This run uses the IHP SG13G2 PDK with a modified .lib file. The gates' delay, capacitance and power values were changed, so the results differ from those of the original IHP SG13G2. The other PDK files (.lef, .gds, wire RC) are unchanged.

<file path="src/rtl/encoder_frame_ctrl.sv">
// rtl/encoder_frame_ctrl.sv - frame sequencer feeding SIGNAL, data, tail and pad words to the convolutional encoder
module encoder_frame_ctrl #(
    parameter int WIDTH   = 24,
    parameter int NW_BITS = 12,
    parameter int NP_BITS = 8
) (
    input  logic               aclk,
    input  logic               aresetn,
    input  logic               cmd_valid,
    output logic               cmd_ready,
    input  logic [3:0]         cmd_rate,
    input  logic [11:0]        cmd_length,
    input  logic [NW_BITS-1:0] cmd_nwords,
    input  logic [NP_BITS-1:0] cmd_npad,
    input  logic [WIDTH-1:0]   s_axis_tdata,
    input  logic               s_axis_tvalid,
    output logic               s_axis_tready,
    input  logic               s_axis_tlast,
    output logic [WIDTH-1:0]   m_axis_tdata,
    output logic [3:0]         m_axis_tuser,
    output logic               m_axis_tvalid,
    input  logic               m_axis_tready,
    output logic               m_axis_tlast,
    output logic               busy,
    output logic               err_short
);

    localparam logic [3:0] RATE_6M = 4'b1011;

    typedef enum logic [2:0] {
        ST_IDLE,
        ST_SIGNAL,
        ST_DATA,
        ST_TAIL,
        ST_PAD
    } state_t;

    state_t state, state_n;

    logic [3:0]         rate_q;
    logic [11:0]        length_q;
    logic [NW_BITS-1:0] wcnt;
    logic [NP_BITS-1:0] pcnt;
    logic               flush;
    logic               cmd_ready_q;

    logic               load_ok;
    logic               cmd_fire;
    logic               s_fire;
    logic               ld;
    logic [WIDTH-1:0]   ld_data;
    logic [3:0]         ld_user;
    logic               ld_last;
    logic               wcnt_dec;
    logic               pcnt_dec;
    logic               set_err;
    logic               set_flush;

    logic [17:0]        sig_field;
    logic [WIDTH-1:0]   sig_word;

    assign load_ok       = !m_axis_tvalid || m_axis_tready;
    assign cmd_ready     = cmd_ready_q;
    assign busy          = (state != ST_IDLE);
    // Once a short frame is detected the remaining slots are filled locally, so upstream is held off.
    assign s_axis_tready = (state == ST_DATA) && !flush && load_ok;
    assign cmd_fire      = cmd_valid && cmd_ready_q;
    assign s_fire        = s_axis_tvalid && s_axis_tready;

    // SIGNAL layout: rate, reserved zero, length, even parity over the first 17 bits.
    assign sig_field = {^{length_q, 1'b0, rate_q}, length_q, 1'b0, rate_q};

    always_comb begin
        sig_word        = '0;
        sig_word[17:0]  = sig_field;
    end

    always_ff @(posedge aclk or negedge aresetn) begin
        if (!aresetn) begin
            state <= ST_IDLE;
        end else begin
            state <= state_n;
        end
    end

    always_comb begin
        state_n   = state;
        ld        = 1'b0;
        ld_data   = '0;
        ld_user   = rate_q;
        ld_last   = 1'b0;
        wcnt_dec  = 1'b0;
        pcnt_dec  = 1'b0;
        set_err   = 1'b0;
        set_flush = 1'b0;
        case (state)
            ST_IDLE: begin
                if (cmd_fire) begin
                    state_n = ST_SIGNAL;
                end
            end
            ST_SIGNAL: begin
                if (load_ok) begin
                    ld      = 1'b1;
                    ld_data = sig_word;
                    ld_user = RATE_6M;
                    state_n = (wcnt == '0) ? ST_TAIL : ST_DATA;
                end
            end
            ST_DATA: begin
                if (flush) begin
                    if (load_ok) begin
                        ld       = 1'b1;
                        wcnt_dec = 1'b1;
                        if (wcnt == NW_BITS'(1)) begin
                            state_n = ST_TAIL;
                        end
                    end
                end else if (s_fire) begin
                    ld       = 1'b1;
                    ld_data  = s_axis_tdata;
                    wcnt_dec = 1'b1;
                    if (wcnt == NW_BITS'(1)) begin
                        state_n = ST_TAIL;
                    end else if (s_axis_tlast) begin
                        set_err   = 1'b1;
                        set_flush = 1'b1;
                    end
                end
            end
            ST_TAIL: begin
                if (load_ok) begin
                    ld      = 1'b1;
                    ld_last = (pcnt == '0);
                    state_n = (pcnt == '0) ? ST_IDLE : ST_PAD;
                end
            end
            ST_PAD: begin
                if (load_ok) begin
                    ld       = 1'b1;
                    pcnt_dec = 1'b1;
                    if (pcnt == NP_BITS'(1)) begin
                        ld_last = 1'b1;
                        state_n = ST_IDLE;
                    end
                end
            end
            default: state_n = ST_IDLE;
        endcase
    end

    always_ff @(posedge aclk or negedge aresetn) begin
        if (!aresetn) begin
            cmd_ready_q   <= 1'b0;
            rate_q        <= '0;
            length_q      <= '0;
            wcnt          <= '0;
            pcnt          <= '0;
            flush         <= 1'b0;
            err_short     <= 1'b0;
            m_axis_tvalid <= 1'b0;
            m_axis_tdata  <= '0;
            m_axis_tuser  <= '0;
            m_axis_tlast  <= 1'b0;
        end else begin
            cmd_ready_q <= (state_n == ST_IDLE);
            if (cmd_fire) begin
                rate_q    <= cmd_rate;
                length_q  <= cmd_length;
                wcnt      <= cmd_nwords;
                pcnt      <= cmd_npad;
                flush     <= 1'b0;
                err_short <= 1'b0;
            end
            if (set_err) begin
                err_short <= 1'b1;
            end
            if (set_flush) begin
                flush <= 1'b1;
            end
            if (wcnt_dec) begin
                wcnt <= wcnt - NW_BITS'(1);
            end
            if (pcnt_dec) begin
                pcnt <= pcnt - NP_BITS'(1);
            end
            if (ld) begin
                m_axis_tvalid <= 1'b1;
                m_axis_tdata  <= ld_data;
                m_axis_tuser  <= ld_user;
                m_axis_tlast  <= ld_last;
            end else if (m_axis_tready) begin
                m_axis_tvalid <= 1'b0;
            end
        end
    end

endmodule

</file>
<file path="config.mk">
export PLATFORM = ihp-sg13g2
export DESIGN_NAME = encoder_frame_ctrl
export DESIGN_NICKNAME = d
export VERILOG_FILES = /design/src/rtl/encoder_frame_ctrl.sv
export SDC_FILE = /design/constraint.sdc
export NUM_CORES = 1
export LEC_CHECK = 0
export ABC_AREA = 1
export BUFFER_PORTS_ARGS = -buffer_cell sg13g2_buf_2
export CAP_MARGIN = 20
export CORE_UTILIZATION = 43
export DETAILED_ROUTE_END_ITERATION = 12
export LIB_FILES = /design/modified/sg13g2_stdcell_typ_1p20V_25C.lib
export PLACE_DENSITY = 0.75
export REMOVE_ABC_BUFFERS = 1
export SLEW_MARGIN = 20
export SYNTH_ARGS = -nofsm -noshare
export SYNTH_HDL_FRONTEND = slang
export SYNTH_SLANG_ARGS = --single-unit
export TNS_END_PERCENT = 30
</file>
<file path="constraint.sdc">
create_clock -name aclk -period 0.8 [get_ports aclk]
set_input_delay 0.08 -clock aclk [delete_from_list [all_inputs] [get_ports aclk]]
set_output_delay 0.08 -clock aclk [all_outputs]
set_load 0.1 [all_outputs]
</file>
<file path="ihp-sg13g2_excerpts/config.mk">
# Some lines of ihp-sg13g2/config.mk
# The design's config.mk overrides what is set with ?=.
export DONT_USE_CELLS += \
sg13g2_lgcp_1 \
sg13g2_sighold \
sg13g2_slgcp_1 \
sg13g2_dfrbp_2
export MIN_ROUTING_LAYER    ?= Metal2
export MAX_ROUTING_LAYER    ?= Metal5
</file>
<file path="ihp-sg13g2_excerpts/tech.lef">
# Some lines of ihp-sg13g2/lef/sg13g2_tech.lef
LAYER Metal2
  TYPE ROUTING ;
  DIRECTION VERTICAL ;
  PITCH 0.48 ;
  WIDTH 0.20 ;
END Metal2
LAYER Metal3
  TYPE ROUTING ;
  DIRECTION HORIZONTAL ;
  PITCH 0.42 ;
  WIDTH 0.20 ;
END Metal3
LAYER Metal4
  TYPE ROUTING ;
  DIRECTION VERTICAL ;
  PITCH 0.48 ;
  WIDTH 0.20 ;
END Metal4
LAYER Metal5
  TYPE ROUTING ;
  DIRECTION HORIZONTAL ;
  PITCH 0.42 ;
  WIDTH 0.20 ;
END Metal5
# Some lines of ihp-sg13g2/lef/sg13g2_stdcell.lef
SITE CoreSite
  CLASS CORE ;
  SIZE 0.48 BY 3.78 ;
END CoreSite
</file>
<file path="ihp-sg13g2_excerpts/setRC.tcl">
# Some lines of ihp-sg13g2/setRC.tcl
# kohm/um and pF/um, for estimates until the routed wires are extracted.
set_layer_rc -layer Metal2 -resistance 2.53519E-03 -capacitance 1.69121E-04
set_layer_rc -layer Metal3 -resistance 1.54329E-03 -capacitance 1.82832E-04
set_layer_rc -layer Metal4 -resistance 6.31424E-04 -capacitance 1.66454E-04
set_layer_rc -layer Metal5 -resistance 6.84051E-04 -capacitance 8.57431E-05
set_wire_rc -signal -resistance 2.07259E-03 -capacitance 1.73072E-04
set_wire_rc -clock -resistance 2.48603E-03 -capacitance 1.44812E-04
</file>
<file path="ihp-sg13g2_excerpts/modified/cells.lib">
/* modified .lib: these are not the original PDK's values */
/* Excerpt of the modified library that the flow read. Cells: for some kinds of gate, the type with
   the most total area after synthesis of run 1. Some cells of the worst setup path after synthesis
   of run 1 are included. Delay tables are given for some arcs of that path, cut to the rows and
   columns near its slews and loads. Where several tables fit an arc's edges, the slowest sets its
   delay; tables that set no delay on this path are left out. The other tables are samples, cut to
   their first index points. Everything else is left out. */
/* /design/modified/sg13g2_stdcell_typ_1p20V_25C.lib (modified) */
library (sg13g2_stdcell_typ_1p20V_25C) {
  delay_model : table_lookup;
  capacitive_load_unit (1,pf);
  leakage_power_unit : "1pW";
  time_unit : "1ns";
  voltage_unit : "1V";
  nom_voltage : 1.2;
  power_lut_template (POWER_7x7ds1) {
    variable_1 : input_transition_time;
    variable_2 : total_output_net_capacitance;
  }
  lu_table_template (TIMING_DELAY_7x7ds1) {
    variable_1 : input_net_transition;
    variable_2 : total_output_net_capacitance;
  }
  power_lut_template (passive_POWER_7x1ds1) {
    variable_1 : input_transition_time;
  }
  cell (sg13g2_a21oi_1) {
    area : 9.072;
    cell_leakage_power : 91.5816;
    pin (Y) {
      direction : "output";
      function : "!((A1*A2)+B1)";
      timing () {
        related_pin : "A1";
        timing_sense : negative_unate;
        timing_type : combinational;
        cell_rise (TIMING_DELAY_7x7ds1) {
          index_1 ("0.0186, 0.0966, 0.174");
          index_2 ("0.001, 0.0234, 0.039");
          values ( \
            "0.0361209, 0.137601, 0.206927", \
            "0.0559388, 0.162595, 0.232247", \
            "0.0667872, 0.183608, 0.254146" \
          );
        }
      }
    }
    pin (A1) {
      direction : "input";
      capacitance : 0.00406879;
      rise_capacitance : 0.00403099;
      fall_capacitance : 0.00410659;
    }
    pin (A2) {
      direction : "input";
      capacitance : 0.00411681;
      rise_capacitance : 0.00417936;
      fall_capacitance : 0.00405427;
    }
    pin (B1) {
      direction : "input";
      capacitance : 0.00388569;
      rise_capacitance : 0.00398088;
      fall_capacitance : 0.00379052;
    }
  }
  cell (sg13g2_buf_2) {
    area : 9.072;
    pin (X) {
      direction : "output";
      function : "A";
      timing () {
        related_pin : "A";
        timing_sense : positive_unate;
        timing_type : combinational;
        cell_rise (TIMING_DELAY_7x7ds1) {
          index_1 ("0.0186, 0.0966");
          index_2 ("0.001, 0.0468");
          values ( \
            "0.0386871, 0.0870794", \
            "0.0645208, 0.113659" \
          );
        }
      }
    }
    pin (A) {
      direction : "input";
      capacitance : 0.0028288;
      rise_capacitance : 0.00287604;
      fall_capacitance : 0.00278156;
    }
  }
  cell (sg13g2_buf_4) {
    area : 14.5152;
    cell_leakage_power : 202.412;
    pin (X) {
      direction : "output";
      function : "A";
    }
    pin (A) {
      direction : "input";
      capacitance : 0.00399832;
      rise_capacitance : 0.00416794;
      fall_capacitance : 0.00382872;
    }
  }
  cell (sg13g2_dfrbpq_1) {
    area : 48.9888;
    cell_leakage_power : 403.308;
    pin (Q) {
      direction : "output";
      function : "IQ";
      timing () {
        related_pin : "CLK";
        timing_sense : non_unate;
        timing_type : rising_edge;
        cell_fall (TIMING_DELAY_7x7ds1) {
          index_1 ("0.0186, 0.0966");
          index_2 ("0.108, 0.18");
          values ( \
            "0.348879, 0.488799", \
            "0.382047, 0.522372" \
          );
        }
      }
    }
    pin (CLK) {
      direction : "input";
      capacitance : 0.00307434;
      rise_capacitance : 0.00329598;
      fall_capacitance : 0.00281577;
      internal_power () {
        rise_power (passive_POWER_7x1ds1) {
          index_1 ("0.0186, 0.0966, 0.174");
          values ( \
            "0.00883744, 0.0085284, 0.00854952" \
          );
        }
      }
    }
    pin (D) {
      direction : "input";
      capacitance : 0.00157578;
      rise_capacitance : 0.00156458;
      fall_capacitance : 0.00158699;
    }
    pin (RESET_B) {
      direction : "input";
      capacitance : 0.00564619;
      rise_capacitance : 0.00565721;
      fall_capacitance : 0.005637;
    }
    ff (IQ,IQN) {
      clear : "RESET_B'";
      clocked_on : "CLK";
      next_state : "D";
    }
  }
  cell (sg13g2_inv_1) {
    area : 5.4432;
    cell_leakage_power : 36.5419;
    pin (Y) {
      direction : "output";
      function : "!(A)";
      internal_power () {
        related_pin : "A";
        rise_power (POWER_7x7ds1) {
          index_1 ("0.0186, 0.0966, 0.174");
          index_2 ("0.001, 0.0234, 0.039");
          values ( \
            "0.00116914, 0.00150345, 0.00149885", \
            "0.0011688, 0.00131735, 0.00137638", \
            "0.00131008, 0.00127447, 0.00131012" \
          );
        }
      }
    }
    pin (A) {
      direction : "input";
      capacitance : 0.00301082;
      rise_capacitance : 0.00306516;
      fall_capacitance : 0.0029565;
    }
  }
  cell (sg13g2_inv_2) {
    area : 7.2576;
    pin (Y) {
      direction : "output";
      function : "!(A)";
      timing () {
        related_pin : "A";
        timing_sense : negative_unate;
        timing_type : combinational;
        cell_rise (TIMING_DELAY_7x7ds1) {
          index_1 ("0.0186, 0.0966, 0.174");
          index_2 ("0.001, 0.0468");
          values ( \
            "0.0119808, 0.0564824", \
            "0.0225545, 0.0848997", \
            "0.0276888, 0.10727" \
          );
        }
      }
    }
    pin (A) {
      direction : "input";
      capacitance : 0.00595862;
      rise_capacitance : 0.00606522;
      fall_capacitance : 0.00585202;
    }
  }
  cell (sg13g2_mux2_1) {
    area : 18.144;
    cell_leakage_power : 201.998;
    pin (X) {
      direction : "output";
      function : "(!S*A0)+(S*A1)";
      timing () {
        related_pin : "A0";
        timing_sense : positive_unate;
        timing_type : combinational;
        cell_rise (TIMING_DELAY_7x7ds1) {
          index_1 ("0.0186, 0.0966, 0.174");
          index_2 ("0.001, 0.0234, 0.039");
          values ( \
            "0.0676534, 0.128128, 0.16614", \
            "0.0980647, 0.158824, 0.196918", \
            "0.118759, 0.180283, 0.2185" \
          );
        }
      }
    }
    pin (A0) {
      direction : "input";
      capacitance : 0.00350349;
      rise_capacitance : 0.00355699;
      fall_capacitance : 0.00344998;
    }
    pin (A1) {
      direction : "input";
      capacitance : 0.00363461;
      rise_capacitance : 0.00368789;
      fall_capacitance : 0.00358132;
    }
    pin (S) {
      direction : "input";
      capacitance : 0.00636339;
      rise_capacitance : 0.0064217;
      fall_capacitance : 0.00630508;
    }
  }
  cell (sg13g2_nand2_1) {
    area : 7.2576;
    cell_leakage_power : 81.2456;
    pin (Y) {
      direction : "output";
      function : "!(A*B)";
      timing () {
        related_pin : "A";
        timing_sense : negative_unate;
        timing_type : combinational;
        cell_fall (TIMING_DELAY_7x7ds1) {
          index_1 ("0.0186, 0.0966, 0.174, 0.3294, 0.6408, 1.263");
          index_2 ("0.001, 0.0234, 0.039");
          values ( \
            "0.0186926, 0.076968, 0.116487", \
            "0.0328173, 0.102671, 0.14271", \
            "0.0407791, 0.124743, 0.167518", \
            "0.0516671, 0.159436, 0.209617", \
            "0.0671076, 0.210629, 0.274657", \
            "0.0886129, 0.284179, 0.368527" \
          );
        }
      }
      internal_power () {
        related_pin : "B";
        rise_power (POWER_7x7ds1) {
          index_1 ("0.0186, 0.0966");
          index_2 ("0.001, 0.0234");
          values ( \
            "0.00132352, 0.00142363", \
            "0.00122002, 0.00133127" \
          );
        }
      }
    }
    pin (A) {
      direction : "input";
      capacitance : 0.00375171;
      rise_capacitance : 0.00380593;
      fall_capacitance : 0.00369749;
    }
    pin (B) {
      direction : "input";
      capacitance : 0.00387156;
      rise_capacitance : 0.00402484;
      fall_capacitance : 0.00371826;
    }
  }
  cell (sg13g2_nor2_1) {
    area : 7.2576;
    cell_leakage_power : 68.8265;
    pin (Y) {
      direction : "output";
      function : "!(A+B)";
    }
    pin (A) {
      direction : "input";
      capacitance : 0.00389207;
      rise_capacitance : 0.00385559;
      fall_capacitance : 0.00392855;
    }
    pin (B) {
      direction : "input";
      capacitance : 0.0037364;
      rise_capacitance : 0.00383075;
      fall_capacitance : 0.00364204;
    }
  }
  cell (sg13g2_nor3_2) {
    area : 16.3296;
    pin (Y) {
      direction : "output";
      function : "!(A+B+C)";
      timing () {
        related_pin : "B";
        timing_sense : negative_unate;
        timing_type : combinational;
        cell_rise (TIMING_DELAY_7x7ds1) {
          index_1 ("0.0186, 0.0966, 0.174");
          index_2 ("0.0468, 0.078, 0.1296");
          values ( \
            "0.212822, 0.32125, 0.500348", \
            "0.235806, 0.344661, 0.524159", \
            "0.256493, 0.365557, 0.545074" \
          );
        }
      }
    }
    pin (A) {
      direction : "input";
      capacitance : 0.0073724;
      rise_capacitance : 0.0072882;
      fall_capacitance : 0.0074566;
    }
    pin (B) {
      direction : "input";
      capacitance : 0.0073623;
      rise_capacitance : 0.00736019;
      fall_capacitance : 0.0073644;
    }
    pin (C) {
      direction : "input";
      capacitance : 0.00713197;
      rise_capacitance : 0.00735123;
      fall_capacitance : 0.00691269;
    }
  }
  cell (sg13g2_o21ai_1) {
    area : 9.072;
    cell_leakage_power : 107.644;
    pin (Y) {
      direction : "output";
      function : "!((A1+A2)*B1)";
      timing () {
        related_pin : "B1";
        timing_sense : negative_unate;
        timing_type : combinational;
        when : "(!A1 * A2)";
        cell_rise (TIMING_DELAY_7x7ds1) {
          index_1 ("0.0186, 0.0966");
          index_2 ("0.001, 0.0234");
          values ( \
            "0.0249007, 0.0986698", \
            "0.0474924, 0.139893" \
          );
        }
      }
    }
    pin (A1) {
      direction : "input";
      capacitance : 0.00337155;
      rise_capacitance : 0.00346418;
      fall_capacitance : 0.00327892;
    }
    pin (A2) {
      direction : "input";
      capacitance : 0.0033406;
      rise_capacitance : 0.00352754;
      fall_capacitance : 0.00315366;
    }
    pin (B1) {
      direction : "input";
      capacitance : 0.00320963;
      rise_capacitance : 0.00329962;
      fall_capacitance : 0.00311964;
    }
  }
  cell (sg13g2_xor2_1) {
    area : 14.5152;
    cell_leakage_power : 164.487;
    pin (X) {
      direction : "output";
      function : "(A^B)";
      timing () {
        related_pin : "A";
        timing_sense : non_unate;
        timing_type : combinational;
        cell_rise (TIMING_DELAY_7x7ds1) {
          index_1 ("0.0186, 0.0966, 0.174");
          index_2 ("0.001, 0.0234");
          values ( \
            "0.046981, 0.152534", \
            "0.0698717, 0.179014", \
            "0.08388, 0.201304" \
          );
        }
      }
    }
    pin (A) {
      direction : "input";
      capacitance : 0.00557291;
      rise_capacitance : 0.00563924;
      fall_capacitance : 0.00550657;
    }
    pin (B) {
      direction : "input";
      capacitance : 0.00498154;
      rise_capacitance : 0.00506027;
      fall_capacitance : 0.00490282;
    }
  }
}
</file>
# results with the modified .lib
After elaboration in Yosys (flattened, before gate mapping)
Index checks and enable logic that the tools add are counted.

$add $sub $neg: 2. Equality and inequality tests: 6. Mux-type cells: 41. Reduce and logical (&&, ||, !) cells: 18.

Operators by type and width (count): $mux 24 (2); $pmux 24 s2 (1); $mux 3 (10); $mux 12 (2); $mux 1 (18); $mux 18 (1); $reduce_xor 17->1 (1); $mux 8 (2); $pmux 3 s5 (1); $eq 12x1->1 const B (1); $logic_not 12->1 (1); $sub 12x1->12 const B (1); $eq 8x1->1 const B (1); $logic_not 8->1 (1); $mux 4 (2); $reduce_bool 2->1 (4); $sub 8x1->8 const B (1); $eq 3x2->1 const B (2); $logic_not 3->1 (2); $logic_and 1x1->1 (4); $pmux 1 s2 (2); $eq 3x1->1 const B (1); $eq 3x3->1 const B (1); $reduce_bool 3->1 (1); other kinds (3) (4).

Flip-flop bits (word level): 71. Word-level logic and storage cells: 78.

Longest topological paths before layout
Gate-level depths: netlist of run 1.

Word-level depth: 8. Mapped depth: 12. Mapped depth without buffers: 12.

Worst setup path after synthesis of run 1
OpenSTA, ideal clock, no wires.

Kind: register to register. Start point: reg m_axis_tvalid. End point: reg m_axis_tdata[21]. Library setup time: 0.112 ns. Arrival: 1.232 ns. Required time: 0.688 ns. Slack: -0.544 ns. Stages on the path, launching flop included: 9. Clock period less this slack: 1.344 ns. Path through: dfrbpq_1 > nand2_2 > inv_1 > nor3_2 > nand2_1 > inv_2 > buf_2 > nand2_1 > o21ai_1.

Longest elaborated chain between the ends: 7. Elaborated cells between the ends (all ways): 11. Classes of those cells: mux (7); reduce/logical (4).

RTL lines: start, declared (line 21) `output logic m_axis_tvalid,`; start signal, assigned (line 161) `m_axis_tvalid <= 1'b0;`; start signal, assigned (line 188) `m_axis_tvalid <= 1'b1;`; start signal, assigned (line 193) `m_axis_tvalid <= 1'b0;`; $logic_not 1->1 (*) (line 62) `assign load_ok = !m_axis_tvalid || m_axis_tready;`; $logic_or 1x1->1 (*) (line 62); $logic_and 1x1->1 (*) (line 66) `assign s_axis_tready = (state == ST_DATA) && !flush && load_ok;`; via s_axis_tready (line 17) `output logic s_axis_tready,`; $logic_and 1x1->1 (*) (line 68) `assign s_fire = s_axis_tvalid && s_axis_tready;`; $mux 24 or $mux 1 (tied branches) (line 119) `end else if (s_fire) begin`; $mux 24 or $mux 1 (tied branches) (line 111) `if (flush) begin`; $pmux 24 s2 or $pmux 1 s2 (tied branches) (line 96) `case (state)`; end signal, assigned (line 189) `m_axis_tdata <= ld_data;`; end, declared (line 19) `output logic [WIDTH-1:0] m_axis_tdata,`.

Mark *: on every way through the listed nets, which the timed path passes. The rest lies on a longest branch. A chain may end at the register's enable or synchronous reset.

Worst setup path in the final report of run 1
Start point: reg state[0]. End point: out s_axis_tready.

Longest elaborated chain between the ends: 3.

RTL lines: start, declared (line 38) `state_t state, state_n;`; start signal, assigned (line 82) `state <= state_n;`; $eq 3x2->1 (line 66); $logic_and 1x1->1 (2 in series) (line 66); end, declared (line 17).

No other way between the ends.

Cells and area after synthesis of run 1, for the excerpt's cell types
Instances and area: dfrbpq_1 (count 71, area of all instances 3478.2 sq um); nand2_1 (count 171, area of all instances 1241.0 sq um); inv_1 (count 63, area of all instances 342.9 sq um); o21ai_1 (count 27, area of all instances 244.9 sq um); a21oi_1 (count 22, area of all instances 199.6 sq um); nor2_1 (count 22, area of all instances 159.7 sq um); buf_4 (count 5, area of all instances 72.6 sq um); xor2_1 (count 4, area of all instances 58.1 sq um); buf_2 (count 6, area of all instances 54.4 sq um); inv_2 (count 7, area of all instances 50.8 sq um); nor3_2 (count 3, area of all instances 49.0 sq um); mux2_1 (count 2, area of all instances 36.3 sq um); other types (12) (count 120, area of all instances 1128.6 sq um); total (count 523, area of all instances 7116.1 sq um).

Cell delays on the worst setup path before layout of run 1
OpenSTA, ideal clock, no wires.

Kind: register to register. Clock arrival at the launching flip-flop: 0.0000 ns.

Arcs: dfrbpq_1 (timing arc CLK->Q, edge in and out rise->fall, input transition 0.0000 ns, load 0.1111 pF, cell delay 0.3470 ns); nand2_2 (timing arc B->Y, edge in and out fall->rise, input transition 0.2997 ns, load 0.0262 pF, cell delay 0.0930 ns); inv_1 (timing arc A->Y, edge in and out rise->fall, input transition 0.0725 ns, load 0.0187 pF, cell delay 0.0596 ns); nor3_2 (timing arc B->Y, edge in and out fall->rise, input transition 0.0477 ns, load 0.1038 pF, cell delay 0.4196 ns); nand2_1 (timing arc A->Y, edge in and out rise->fall, input transition 0.5304 ns, load 0.0096 pF, cell delay 0.1116 ns); inv_2 (timing arc A->Y, edge in and out fall->rise, input transition 0.0900 ns, load 0.0250 pF, cell delay 0.0536 ns); buf_2 (timing arc A->X, edge in and out rise->rise, input transition 0.0458 ns, load 0.0381 pF, cell delay 0.0870 ns); nand2_1 (timing arc A->Y, edge in and out rise->fall, input transition 0.0603 ns, load 0.0031 pF, cell delay 0.0324 ns); o21ai_1 (timing arc B1->Y, edge in and out fall->rise, input transition 0.0237 ns, load 0.0016 pF, cell delay 0.0283 ns).

Arrival: 1.2320 ns. Required time: 0.6879 ns. Slack: -0.5442 ns.

# results with the modified .lib
==> flow_summary.json, run 1 <==
{
  "grt_pass1_wl_microns": 26900,
  "cts-root-buf": "buf_4",
  "synthFlopType": "dfrbpq_1",
  "powerDensity_mw_per_mm2": 1700,
  "max_clock_freq_mhz": 1130,
  "via_count": 4196,
  "crit_family": "buffers and inverters",
  "cts_max_level": 4,
  "grt_max_degree": 17,
  "first_global_vias": 4271,
  "ir_drop_v": 0.0263,
  "die_w_microns": 164,
  "routedWlPerCell_microns": 22.3,
  "synth_cell_type_count": 24,
  "wl_microns": 17200,
  "synth_common_cells": "nand2_1 (171), nand3_1 (73), dfrbpq_1 (71), inv_1 (63), o21ai_1 (27)",
  "grt_use_total_pct": 8.87,
  "avgViaCountPerCell": 5.46,
  "diodes": 0,
  "drv_fanout": 1,
  "min_path_type": "primary input to register",
  "dpl.hpwl_microns": 12400,
  "critical_path_buf_inv_count": 4,
  "synth_top_cell_by_area": "dfrbpq_1",
  "hold_violations": 0,
  "synthTopCellsByArea": "dfrbpq_1 (49%), nand2_1 (17%), nand3_1 (9.3%)",
  "cp_max_fo": 2,
  "regToRegStartpoint": "state[0]",
  "die_h_microns": 164,
  "drt_pass1_iterations": 4,
  "drive_gt1_share_pct": 27.6,
  "worstPathArrival_ns": 0.81,
  "rsz0062_at_grt": "true",
  "synth_area_sq_mm": 0.00712,
  "yosysTopAreaCellShare_pct": 48.9,
  "maxCapViolations": 0,
  "timing_worst_setup_path_type": "register to primary output",
  "yosysMostFrequentCell": "nand2_1",
  "crit_slowest_cell": "dfrbpq_2",
  "drc": 0,
  "cts_tree": "built",
  "ioPinCount": 100,
  "fin_crit_sh_pct": 111,
  "nWellTaps": 0,
  "clkLatencyLatePin_ns": 0.23,
  "yosysWarnings": 1,
  "slew_headroom_pct": 93.6,
  "cts_max_path_buffers": 2,
  "cts.clk_slew.worst_paths_ns": 0.02,
  "antenna_found_initial": 0,
  "cp-startpoint": "state[0]",
  "place_congestion": 0.524,
  "setup_ws_ns": -0.0850,
  "utilization_pct": 65.0,
  "setup_viol": 46,
  "io_buffers": 99,
  "dieArea_sq_mm": 0.0268,
  "avgSynthCellArea_sq_um": 13.6,
  "ant_nets": 0,
  "cp-end-kind": "primary output",
  "netlist_instances": 523,
  "start_util_pct": 44.5,
  "p_leak_nw": 276,
  "cts_sinks": 71,
  "violations": "max-fanout violations, negative setup slack",
  "fp-row-count": 33,
  "dp_slack_ns": -0.0656,
  "ys_seq_elements": 71,
  "grt_overflow": 0,
  "drtIter0Drc": 243,
  "maxSlewViolCount": 0,
  "coreArea_sq_mm": 0.0160,
  "nNetsFinal": 828,
  "syn_to_final_growth_pct": 46.1,
  "worstSetupStartpointType": "register",
  "synth_seq_area_share_pct": 48.9,
  "path_cells": "inv_4 -> nand3_1 -> buf_4 -> nor3_2 -> buf_2 -> buf_16",
  "status": "finished, violations left",
  "worst_slew_pin_slew_ns": 0.160,
  "skew_ns": 0.00709,
  "cp_data_required_time_ns": 0.72,
  "slowest_delay_ns": 0.17,
  "min_from": "cmd_npad[6]",
  "cts_buffers": 17,
  "fin_crit_ns": 0.885
}
[flip-flops by register name, indices dropped and copies added (netlist names)]
| register | flops |
|---|---|
| cmd_ready | 1 |
| flush | 1 |
| length_q | 12 |
| m_axis_tdata | 24 |
| m_axis_tlast | 1 |
| m_axis_tuser | 4 |
| m_axis_tvalid | 1 |
| pcnt | 8 |
| rate_q | 4 |
| state | 3 |
| wcnt | 12 |
[tightest hold or removal path: stages]
cell	delay, ns
buf_2	0.04
nand2b_1	0.05
nand3_1	0.03
nand2_1	0.02
[power breakdown]
group	internal, mW	total (mW)	switching [mW]
combinational	2.73	8.69	5.97
sequential	5.63	6.45	0.824
clock	1.45	2.54	1.09
[repair_timing]
item                                    4_1_cts  5_1_grt
hold buffers                                 38        4
pin swaps                                    11       16
resized for setup                            58       26
hold endpoints to repair                     38        4
setup buffers                                12        5
endpoints found under the setup margin       45       53
cloned                                        0        0
[per-stage QoR]
| stage | hold WS (ns) | power, mW | cell area (sq um) | std cells | setup TNS (ns) |
|---|---|---|---|---|---|
| after global routing | 0.00775 | 18.8 | 10400 | 769 | -3.30 |
| final | 0.0203 | 17.7 | 10400 | 769 | -1.76 |
| after CTS | 0.00415 | 17.4 | 10200 | 760 | -0.748 |
| after detailed placement | 0.212 | 14.0 | 8610 | 684 | -1.52 |
| after floorplan | 0.161 | 11.7 | 6950 | 506 | -51.79 |
| after global placement | 0.209 | 13.8 | 8610 | 684 | -0.235 |
[placed cells by master, fill, tap and decap left out, drive strengths merged]
master	n
nand4	2
nand3b	2
nor2b	2
a21o	1
nand2b	20
dfrbpq	71
inv	79
nand2	176
dlygate4sd3	42
xor2	4
xnor2	3
a221oi	1
mux2	2
o21ai	27
nand3	73
buf	212
nor2	25
a21oi	22
nor3	5
[cell type report]
cell class              count  area [sq um]
fillers                   796          5590
flip-flops and latches     71          3480
multi-input cells         365          3200
repair buffers            237          2820
inverters                  70           452
clock buffers              17           392
clock inverters             9          49.0
[final timing paths]
kind	cells past startpoint	slack (ns)	to
worst max register to register	11	-0.06	m_axis_tdata[22]
worst max-delay path	6	-0.09	s_axis_tready
worst min register to register	2	0.24	m_axis_tdata[10]
max in group asynchronous	3	0.49	m_axis_tdata[21]
min in group asynchronous	1	0.05	pcnt[7]
worst min-delay path	4	0.02	pcnt[6]
[layer usage]
layer / vias to the layer above / global-route usage [%] / routed length [microns]
Metal3: 115 / 12.3 / 6590
Metal1: 2194 / - / -
Metal4: 0 / 0.325 / 735
Metal5: - / 0 / 0
Metal2: 1887 / 24.3 / 9850
[cell families after synthesis]
| kind of cell | count (synthesis) | synth area share [%] |
|---|---|---|
| compound gates | 51 | 6.63 |
| xor+xnor | 7 | 1.43 |
| buf+inv | 87 | 7.93 |
| flops | 71 | 48.9 |
| mux | 2 | 0.510 |
| simple gates | 305 | 34.6 |
No activity file was read; power rests on OpenSTA's default activity.
==> run 2, diff against run 1 <==
--- a/config.mk
+++ b/config.mk
@@ -11,7 +11,7 @@
 export CORE_UTILIZATION = 43
 export DETAILED_ROUTE_END_ITERATION = 12
 export LIB_FILES = /design/modified/sg13g2_stdcell_typ_1p20V_25C.lib
-export PLACE_DENSITY = 0.75
+export PLACE_DENSITY = 0.68
 export REMOVE_ABC_BUFFERS = 1
 export SLEW_MARGIN = 20
 export SYNTH_ARGS = -nofsm -noshare
# results with the modified .lib
==> run 2 against run 1 <==
The run still ends with max-fanout violations, negative setup slack unresolved. Core utilization decreased by 3.6 points. Critical path depth did not move. Routed wire length down 5.6%. Sequential share of layout area up 1.9 points. First-iteration DRC count down 31%. Die area unchanged. Combinational power down 9.3%. Cell count down 2.6%. Final area shrank 5.5%. Via count decreased by 4.6%. Global-route usage is 0.43 points lower. Sequential power decreased by 0.6%. Critical endpoint unchanged. Highest routed layer is now Metal5.
==> flow_summary.json, run 2 (same netlist as run 1, synthesis figures left out) <==
{
  "cts_max_path_buffers": 2,
  "antenna_found_initial": 0,
  "metal3_usage_pct": 12.8,
  "ant_nets": 0,
  "nWellTaps": 0,
  "ioPinCount": 100,
  "setup_viol": 30,
  "place_congestion": 0.494,
  "dieArea_sq_mm": 0.0268,
  "reg2reg_depth": 9,
  "diodes": 0,
  "first_global_vias": 4113,
  "mostFrequentLayoutCell": "nand2_1",
  "utilization_pct": 61.4,
  "rsz0062_at_grt": "true",
  "metal2_usage_pct": 21.8,
  "io_buffers": 99,
  "die_w_microns": 164,
  "clkLatencyLatePin_ns": 0.23,
  "slew_headroom_pct": 93.2,
  "ir_drop_v": 0.0221,
  "drtIter0Drc": 168,
  "dpl.hpwl_microns": 12300,
  "grt_util_metal4_pct": 0.223,
  "routedWlPerCell_microns": 21.6,
  "violations": "max-fanout violations, negative setup slack",
  "via_count": 4001,
  "power.share.sequential_pct": 38.1,
  "drt_pass1_iterations": 4,
  "p_sw_share_pct": 44.9,
  "clock_power_share_pct": 15.0,
  "maxSlewViolCount": 0,
  "worst_slew_pin_slew_ns": 0.171,
  "cp_data_required_time_ns": 0.72,
  "coreArea_sq_mm": 0.0160,
  "pwr-share-comb_pct": 46.9,
  "grt_use_total_pct": 8.45,
  "cts_tree": "built",
  "dp_slack_ns": -0.0369,
  "max_clock_freq_mhz": 1160,
  "skew_ns": 0.00591,
  "grt_overflow": 0,
  "fin_crit_ns": 0.859,
  "drive_gt1_share_pct": 22.8,
  "hold_depth": 4,
  "final_cell_mix": "nand2_1 (170), buf_2 (108), nand3_1 (73)",
  "powerDensity_mw_per_mm2": 1710,
  "worstPathArrival_ns": 0.78,
  "largest_reg_flops": 24,
  "intPower_mw": 9.27,
  "cts_buffers": 17,
  "fin_crit_sh_pct": 107,
  "syn_to_final_growth_pct": 38.0,
  "p_leak_nw": 284,
  "reg2reg_slack_ns": -0.04,
  "busiest_layer": "Metal2",
  "cts_max_level": 4,
  "p_switching_mw": 7.55,
  "nNetsFinal": 808,
  "n_fill_cell": 870,
  "register_area_sq_mm": 0.00348,
  "drc": 0,
  "wl_microns": 16200,
  "multiInputGateArea_sq_mm": 0.00311,
  "top_register": "m_axis_tdata",
  "grt_max_degree": 17,
  "drv_fanout": 1,
  "hold_violations": 0,
  "fp-row-count": 33,
  "worstSetupStartpointType": "register",
  "cts_sinks": 71,
  "timing_worst_setup_path_type": "register to primary output",
  "cp_max_fo": 3,
  "reg_top3": "m_axis_tdata (24), length_q (12), wcnt (12)",
  "maxCapViolations": 0,
  "die_h_microns": 164,
  "avgViaCountPerCell": 5.34,
  "cp-end-kind": "primary output",
  "cts-root-buf": "buf_4",
  "start_util_pct": 44.5,
  "cts.clk_slew.worst_paths_ns": 0.02,
  "status": "finished, violations left",
  "setup_ws_ns": -0.0586,
  "min_path_type": "primary input to register",
  "grt_pass1_wl_microns": 25700
}
[run 2: power by group through the flow]
stage                     Clock (mW)  Combinational, mW  Sequential, mW
final                           2.52               7.88            6.41
after global routing            2.72               8.64            6.57
after CTS                       2.57               7.78            6.41
after detailed placement           0               7.54            6.42
after global placement             0               7.37            6.39
after floorplan                    0               3.26            8.42
[run 2: what timing repair did]
item | CTS | global route
hold buffers | 41 | 0
resized for setup | 12 | 17
setup buffers | 2 | 1
pin swaps | 0 | 9
endpoints found under the setup margin | 31 | 54
endpoints found under the hold margin | 41 | 0
[run 2: area by class of cell]
class,instances,share of cell area (%)
inverter,70,4.16
clock buffer,17,3.99
clock inverter,9,0.499
timing repair buffer,217,24.3
multi-input combinational,365,31.6
sequential,71,35.5
[run 2: worst paths after layout]
| kind | endpoint | from |
|---|---|---|
| max in group asynchronous | rate_q[2] | aresetn |
| min in group asynchronous | pcnt[1] | aresetn |
| hold / removal | pcnt[6] | cmd_npad[6] |
| setup reg to reg | m_axis_tuser[2] | state[0] |
| hold reg to reg | m_axis_tdata[0] | m_axis_tdata[0] |
| setup / recovery | s_axis_tready | state[0] |
[run 2: through the flow]
stage / area, sq um / std cells / TNS [ns] / power (mW) / hold WS, ns
floorplan: 6950 / 506 / -51.79 / 11.7 / 0.161
global placement: 8560 / 679 / 0 / 13.8 / 0.206
detailed placement: 8560 / 679 / -0.218 / 14.0 / 0.209
CTS: 9730 / 748 / -0.154 / 16.8 / 0.0140
global route: 9820 / 749 / -4.05 / 17.9 / 0.0152
finish: 9820 / 749 / -0.685 / 16.8 / 0.0230
[run 2: metal layers]
| layer | up-vias | routed length (microns) |
|---|---|---|
| Metal4 | 3 | 544 |
| Metal1 | 2149 | - |
| Metal2 | 1772 | 8980 |
| Metal5 | - | 22 |
| Metal3 | 77 | 6670 |
[run 2: critical path, stage by stage (launching register included)]
cell and delay (ns):
dfrbpq_2 0.16, inv_2 0.03, nand3_1 0.08, buf_2 0.07, nor3_2 0.07, buf_2 0.08, buf_8 0.07
==> run 3, diff against run 2 <==
--- a/config.mk
+++ b/config.mk
@@ -8,6 +8,7 @@
 export ABC_AREA = 1
 export BUFFER_PORTS_ARGS = -buffer_cell sg13g2_buf_2
 export CAP_MARGIN = 20
+export CORE_ASPECT_RATIO = 1.5
 export CORE_UTILIZATION = 43
 export DETAILED_ROUTE_END_ITERATION = 12
 export LIB_FILES = /design/modified/sg13g2_stdcell_typ_1p20V_25C.lib
# results with the modified .lib
==> run 3 against run 2 <==
The flow still finishes with violations (max-fanout violations, negative setup slack). Combinational power rose by 0.6%. Critical endpoint is now m_axis_tdata[4]. Via count down 2.0%. Maximum frequency fell by 0.21%. Largest power group unchanged. First-iteration DRC count is 3.0% higher. Setup slack got worse by 0.0018 ns.
==> flow_summary.json, run 3 (same netlist as run 1, synthesis figures left out) <==
{
  "crit_path_end": "m_axis_tdata[4]",
  "p_leak_nw": 298,
  "grt_max_degree": 17,
  "place_area_sq_mm": 0.00847,
  "drt_pass1_iterations": 4,
  "cp-end-kind": "register",
  "setup_viol": 44,
  "syn_to_final_growth_pct": 35.3,
  "mostFrequentLayoutCell": "nand2_1",
  "reg2reg_slack_ns": -0.06,
  "busiest_layer": "Metal2",
  "fin_crit_ns": 0.860,
  "maxSlewViolCount": 0,
  "nWellTaps": 0,
  "largest_reg_flops": 24,
  "skew_ns": 0.00800,
  "coreArea_sq_mm": 0.0162,
  "drtIter0Drc": 173,
  "max_clock_freq_mhz": 1160,
  "hold_violations": 0,
  "maxCapViolations": 0,
  "timing.rr.end": "m_axis_tdata[4]",
  "drc": 0,
  "reg_top3": "m_axis_tdata (24), length_q (12), wcnt (12)",
  "drive_gt1_share_pct": 24.2,
  "ant_nets": 0,
  "cts.clk_slew.worst_paths_ns": 0.02,
  "wl_microns": 16200,
  "timing_worst_setup_path_type": "register to register",
  "top_register": "m_axis_tdata",
  "status": "finished, violations left",
  "drv_fanout": 1,
  "min_path_type": "primary input to register",
  "ir_drop_v": 0.0213,
  "final_cell_mix": "nand2_1 (168), buf_2 (115), nand3_1 (73)",
  "dp_slack_ns": -0.0777,
  "grt_pass1_wl_microns": 25300,
  "diodes": 0,
  "cts-root-buf": "buf_8",
  "finalInstanceArea_sq_mm": 0.00963,
  "cp_data_required_time_ns": 0.89,
  "worstSetupStartpointType": "register",
  "reg2reg_depth": 10,
  "grt_overflow": 0,
  "routedWlPerCell_microns": 22.5,
  "cts_max_level": 4,
  "io_buffers": 99,
  "cts_tree": "built",
  "cp_max_fo": 8,
  "die_h_microns": 193,
  "fin_crit_sh_pct": 108,
  "metal2_usage_pct": 22.9,
  "slew_headroom_pct": 93.1,
  "clkLatencyLatePin_ns": 0.20,
  "violations": "max-fanout violations, negative setup slack",
  "start_util_pct": 43.9,
  "rsz0062_at_grt": "true",
  "powerDensity_mw_per_mm2": 1920,
  "place_congestion": 0.532,
  "ioPinCount": 100,
  "metal3_usage_pct": 11.9,
  "hold_depth": 3,
  "cp-startpoint": "state[0]",
  "first_global_vias": 3974,
  "fp-row-count": 41,
  "cts_buffers": 17,
  "cts_max_path_buffers": 2,
  "dpl.hpwl_microns": 12800,
  "nNetsFinal": 778,
  "worstPathArrival_ns": 0.95,
  "worst_slew_pin_slew_ns": 0.173,
  "grt_use_total_pct": 8.41,
  "die_w_microns": 140,
  "utilization_pct": 59.4,
  "dieArea_sq_mm": 0.0270,
  "antenna_found_initial": 0,
  "grt_util_metal4_pct": 0.260,
  "setup_ws_ns": -0.0604,
  "via_count": 3922,
  "regToRegStartpoint": "state[0]",
  "cts_sinks": 71,
  "avgViaCountPerCell": 5.45
}
[run 3: cell count changes in the layout (fill, tap and decap cells not counted), moves of 7 or more]
cell           before  now
buf_16              0   17
dlygate4sd3_1      41    7
buf_2             108  115
buf_8              29    9
[run 3: how the worst min path moves through the flow]
| stage | startpoint | slack, ns | to |
|---|---|---|---|
| 6_report | s_axis_tdata[23] | 0.01 | m_axis_tdata[23] |
| 5_1_grt | s_axis_tdata[23] | 0.0009 | m_axis_tdata[23] |
| 4_1_cts | s_axis_tdata[21] | 0.0007 | m_axis_tdata[21] |
| 3_5_place_dp | s_axis_tdata[4] | 0.21 | m_axis_tdata[4] |
| 3_3_place_gp | s_axis_tdata[4] | 0.21 | m_axis_tdata[4] |
| 2_1_floorplan | s_axis_tdata[18] | 0.16 | m_axis_tdata[18] |
[run 3: worst max-delay path: stages, from the launching register on]
cell	delay, ns
dfrbpq_2	0.16
inv_2	0.03
nand3_1	0.06
buf_1	0.06
a221oi_1	0.12
buf_2	0.09
nor2_2	0.03
buf_8	0.06
nand2_2	0.05
buf_1	0.05
o21ai_1	0.04
[run 3: what timing repair did]
item / 4_1_cts / 5_1_grt
pin swaps: 4 / 8
endpoints found under the hold margin: 5 / 2
gates resized for setup: 16 / 20
hold buffers: 5 / 2
setup endpoints to repair: 42 / 55
setup buffers: 10 / 2
[run 3: layout make-up]
cell class / count / area, sq um
Clock buffer: 17 / 749
Clock inverter: 9 / 49.0
Fill cell: 897 / 6590
Inverter: 70 / 421
Multi-Input combinational cell: 365 / 3090
Sequential cell: 71 / 3480
Timing Repair Buffer: 187 / 1840
[run 3: metal layers]
layer | wire length (microns) | vias up
Metal1 | - | 2093
Metal2 | 9270 | 1757
Metal3 | 6540 | 72
Metal4 | 351 | 0
Metal5 | 0 | -
[run 3: metrics by stage]
stage	hold slack (ns)	power, mW	TNS [ns]	cells
after floorplan	0.161	11.7	-51.79	506
after global placement	0.205	13.7	-0.0289	674
after detailed placement	0.208	13.9	-0.897	674
after CTS	0.000687	18.3	-0.0598	715
after global routing	0.000906	19.6	-2.74	719
final	0.0127	18.5	-1.12	719
[run 3: where the power goes]
group          total (mW)  switching [mW]  internal [mW]
registers            6.43           0.799           5.63
logic                7.93            5.72           2.20
clock network        4.18            1.34           2.84
total                18.5            7.86           10.7
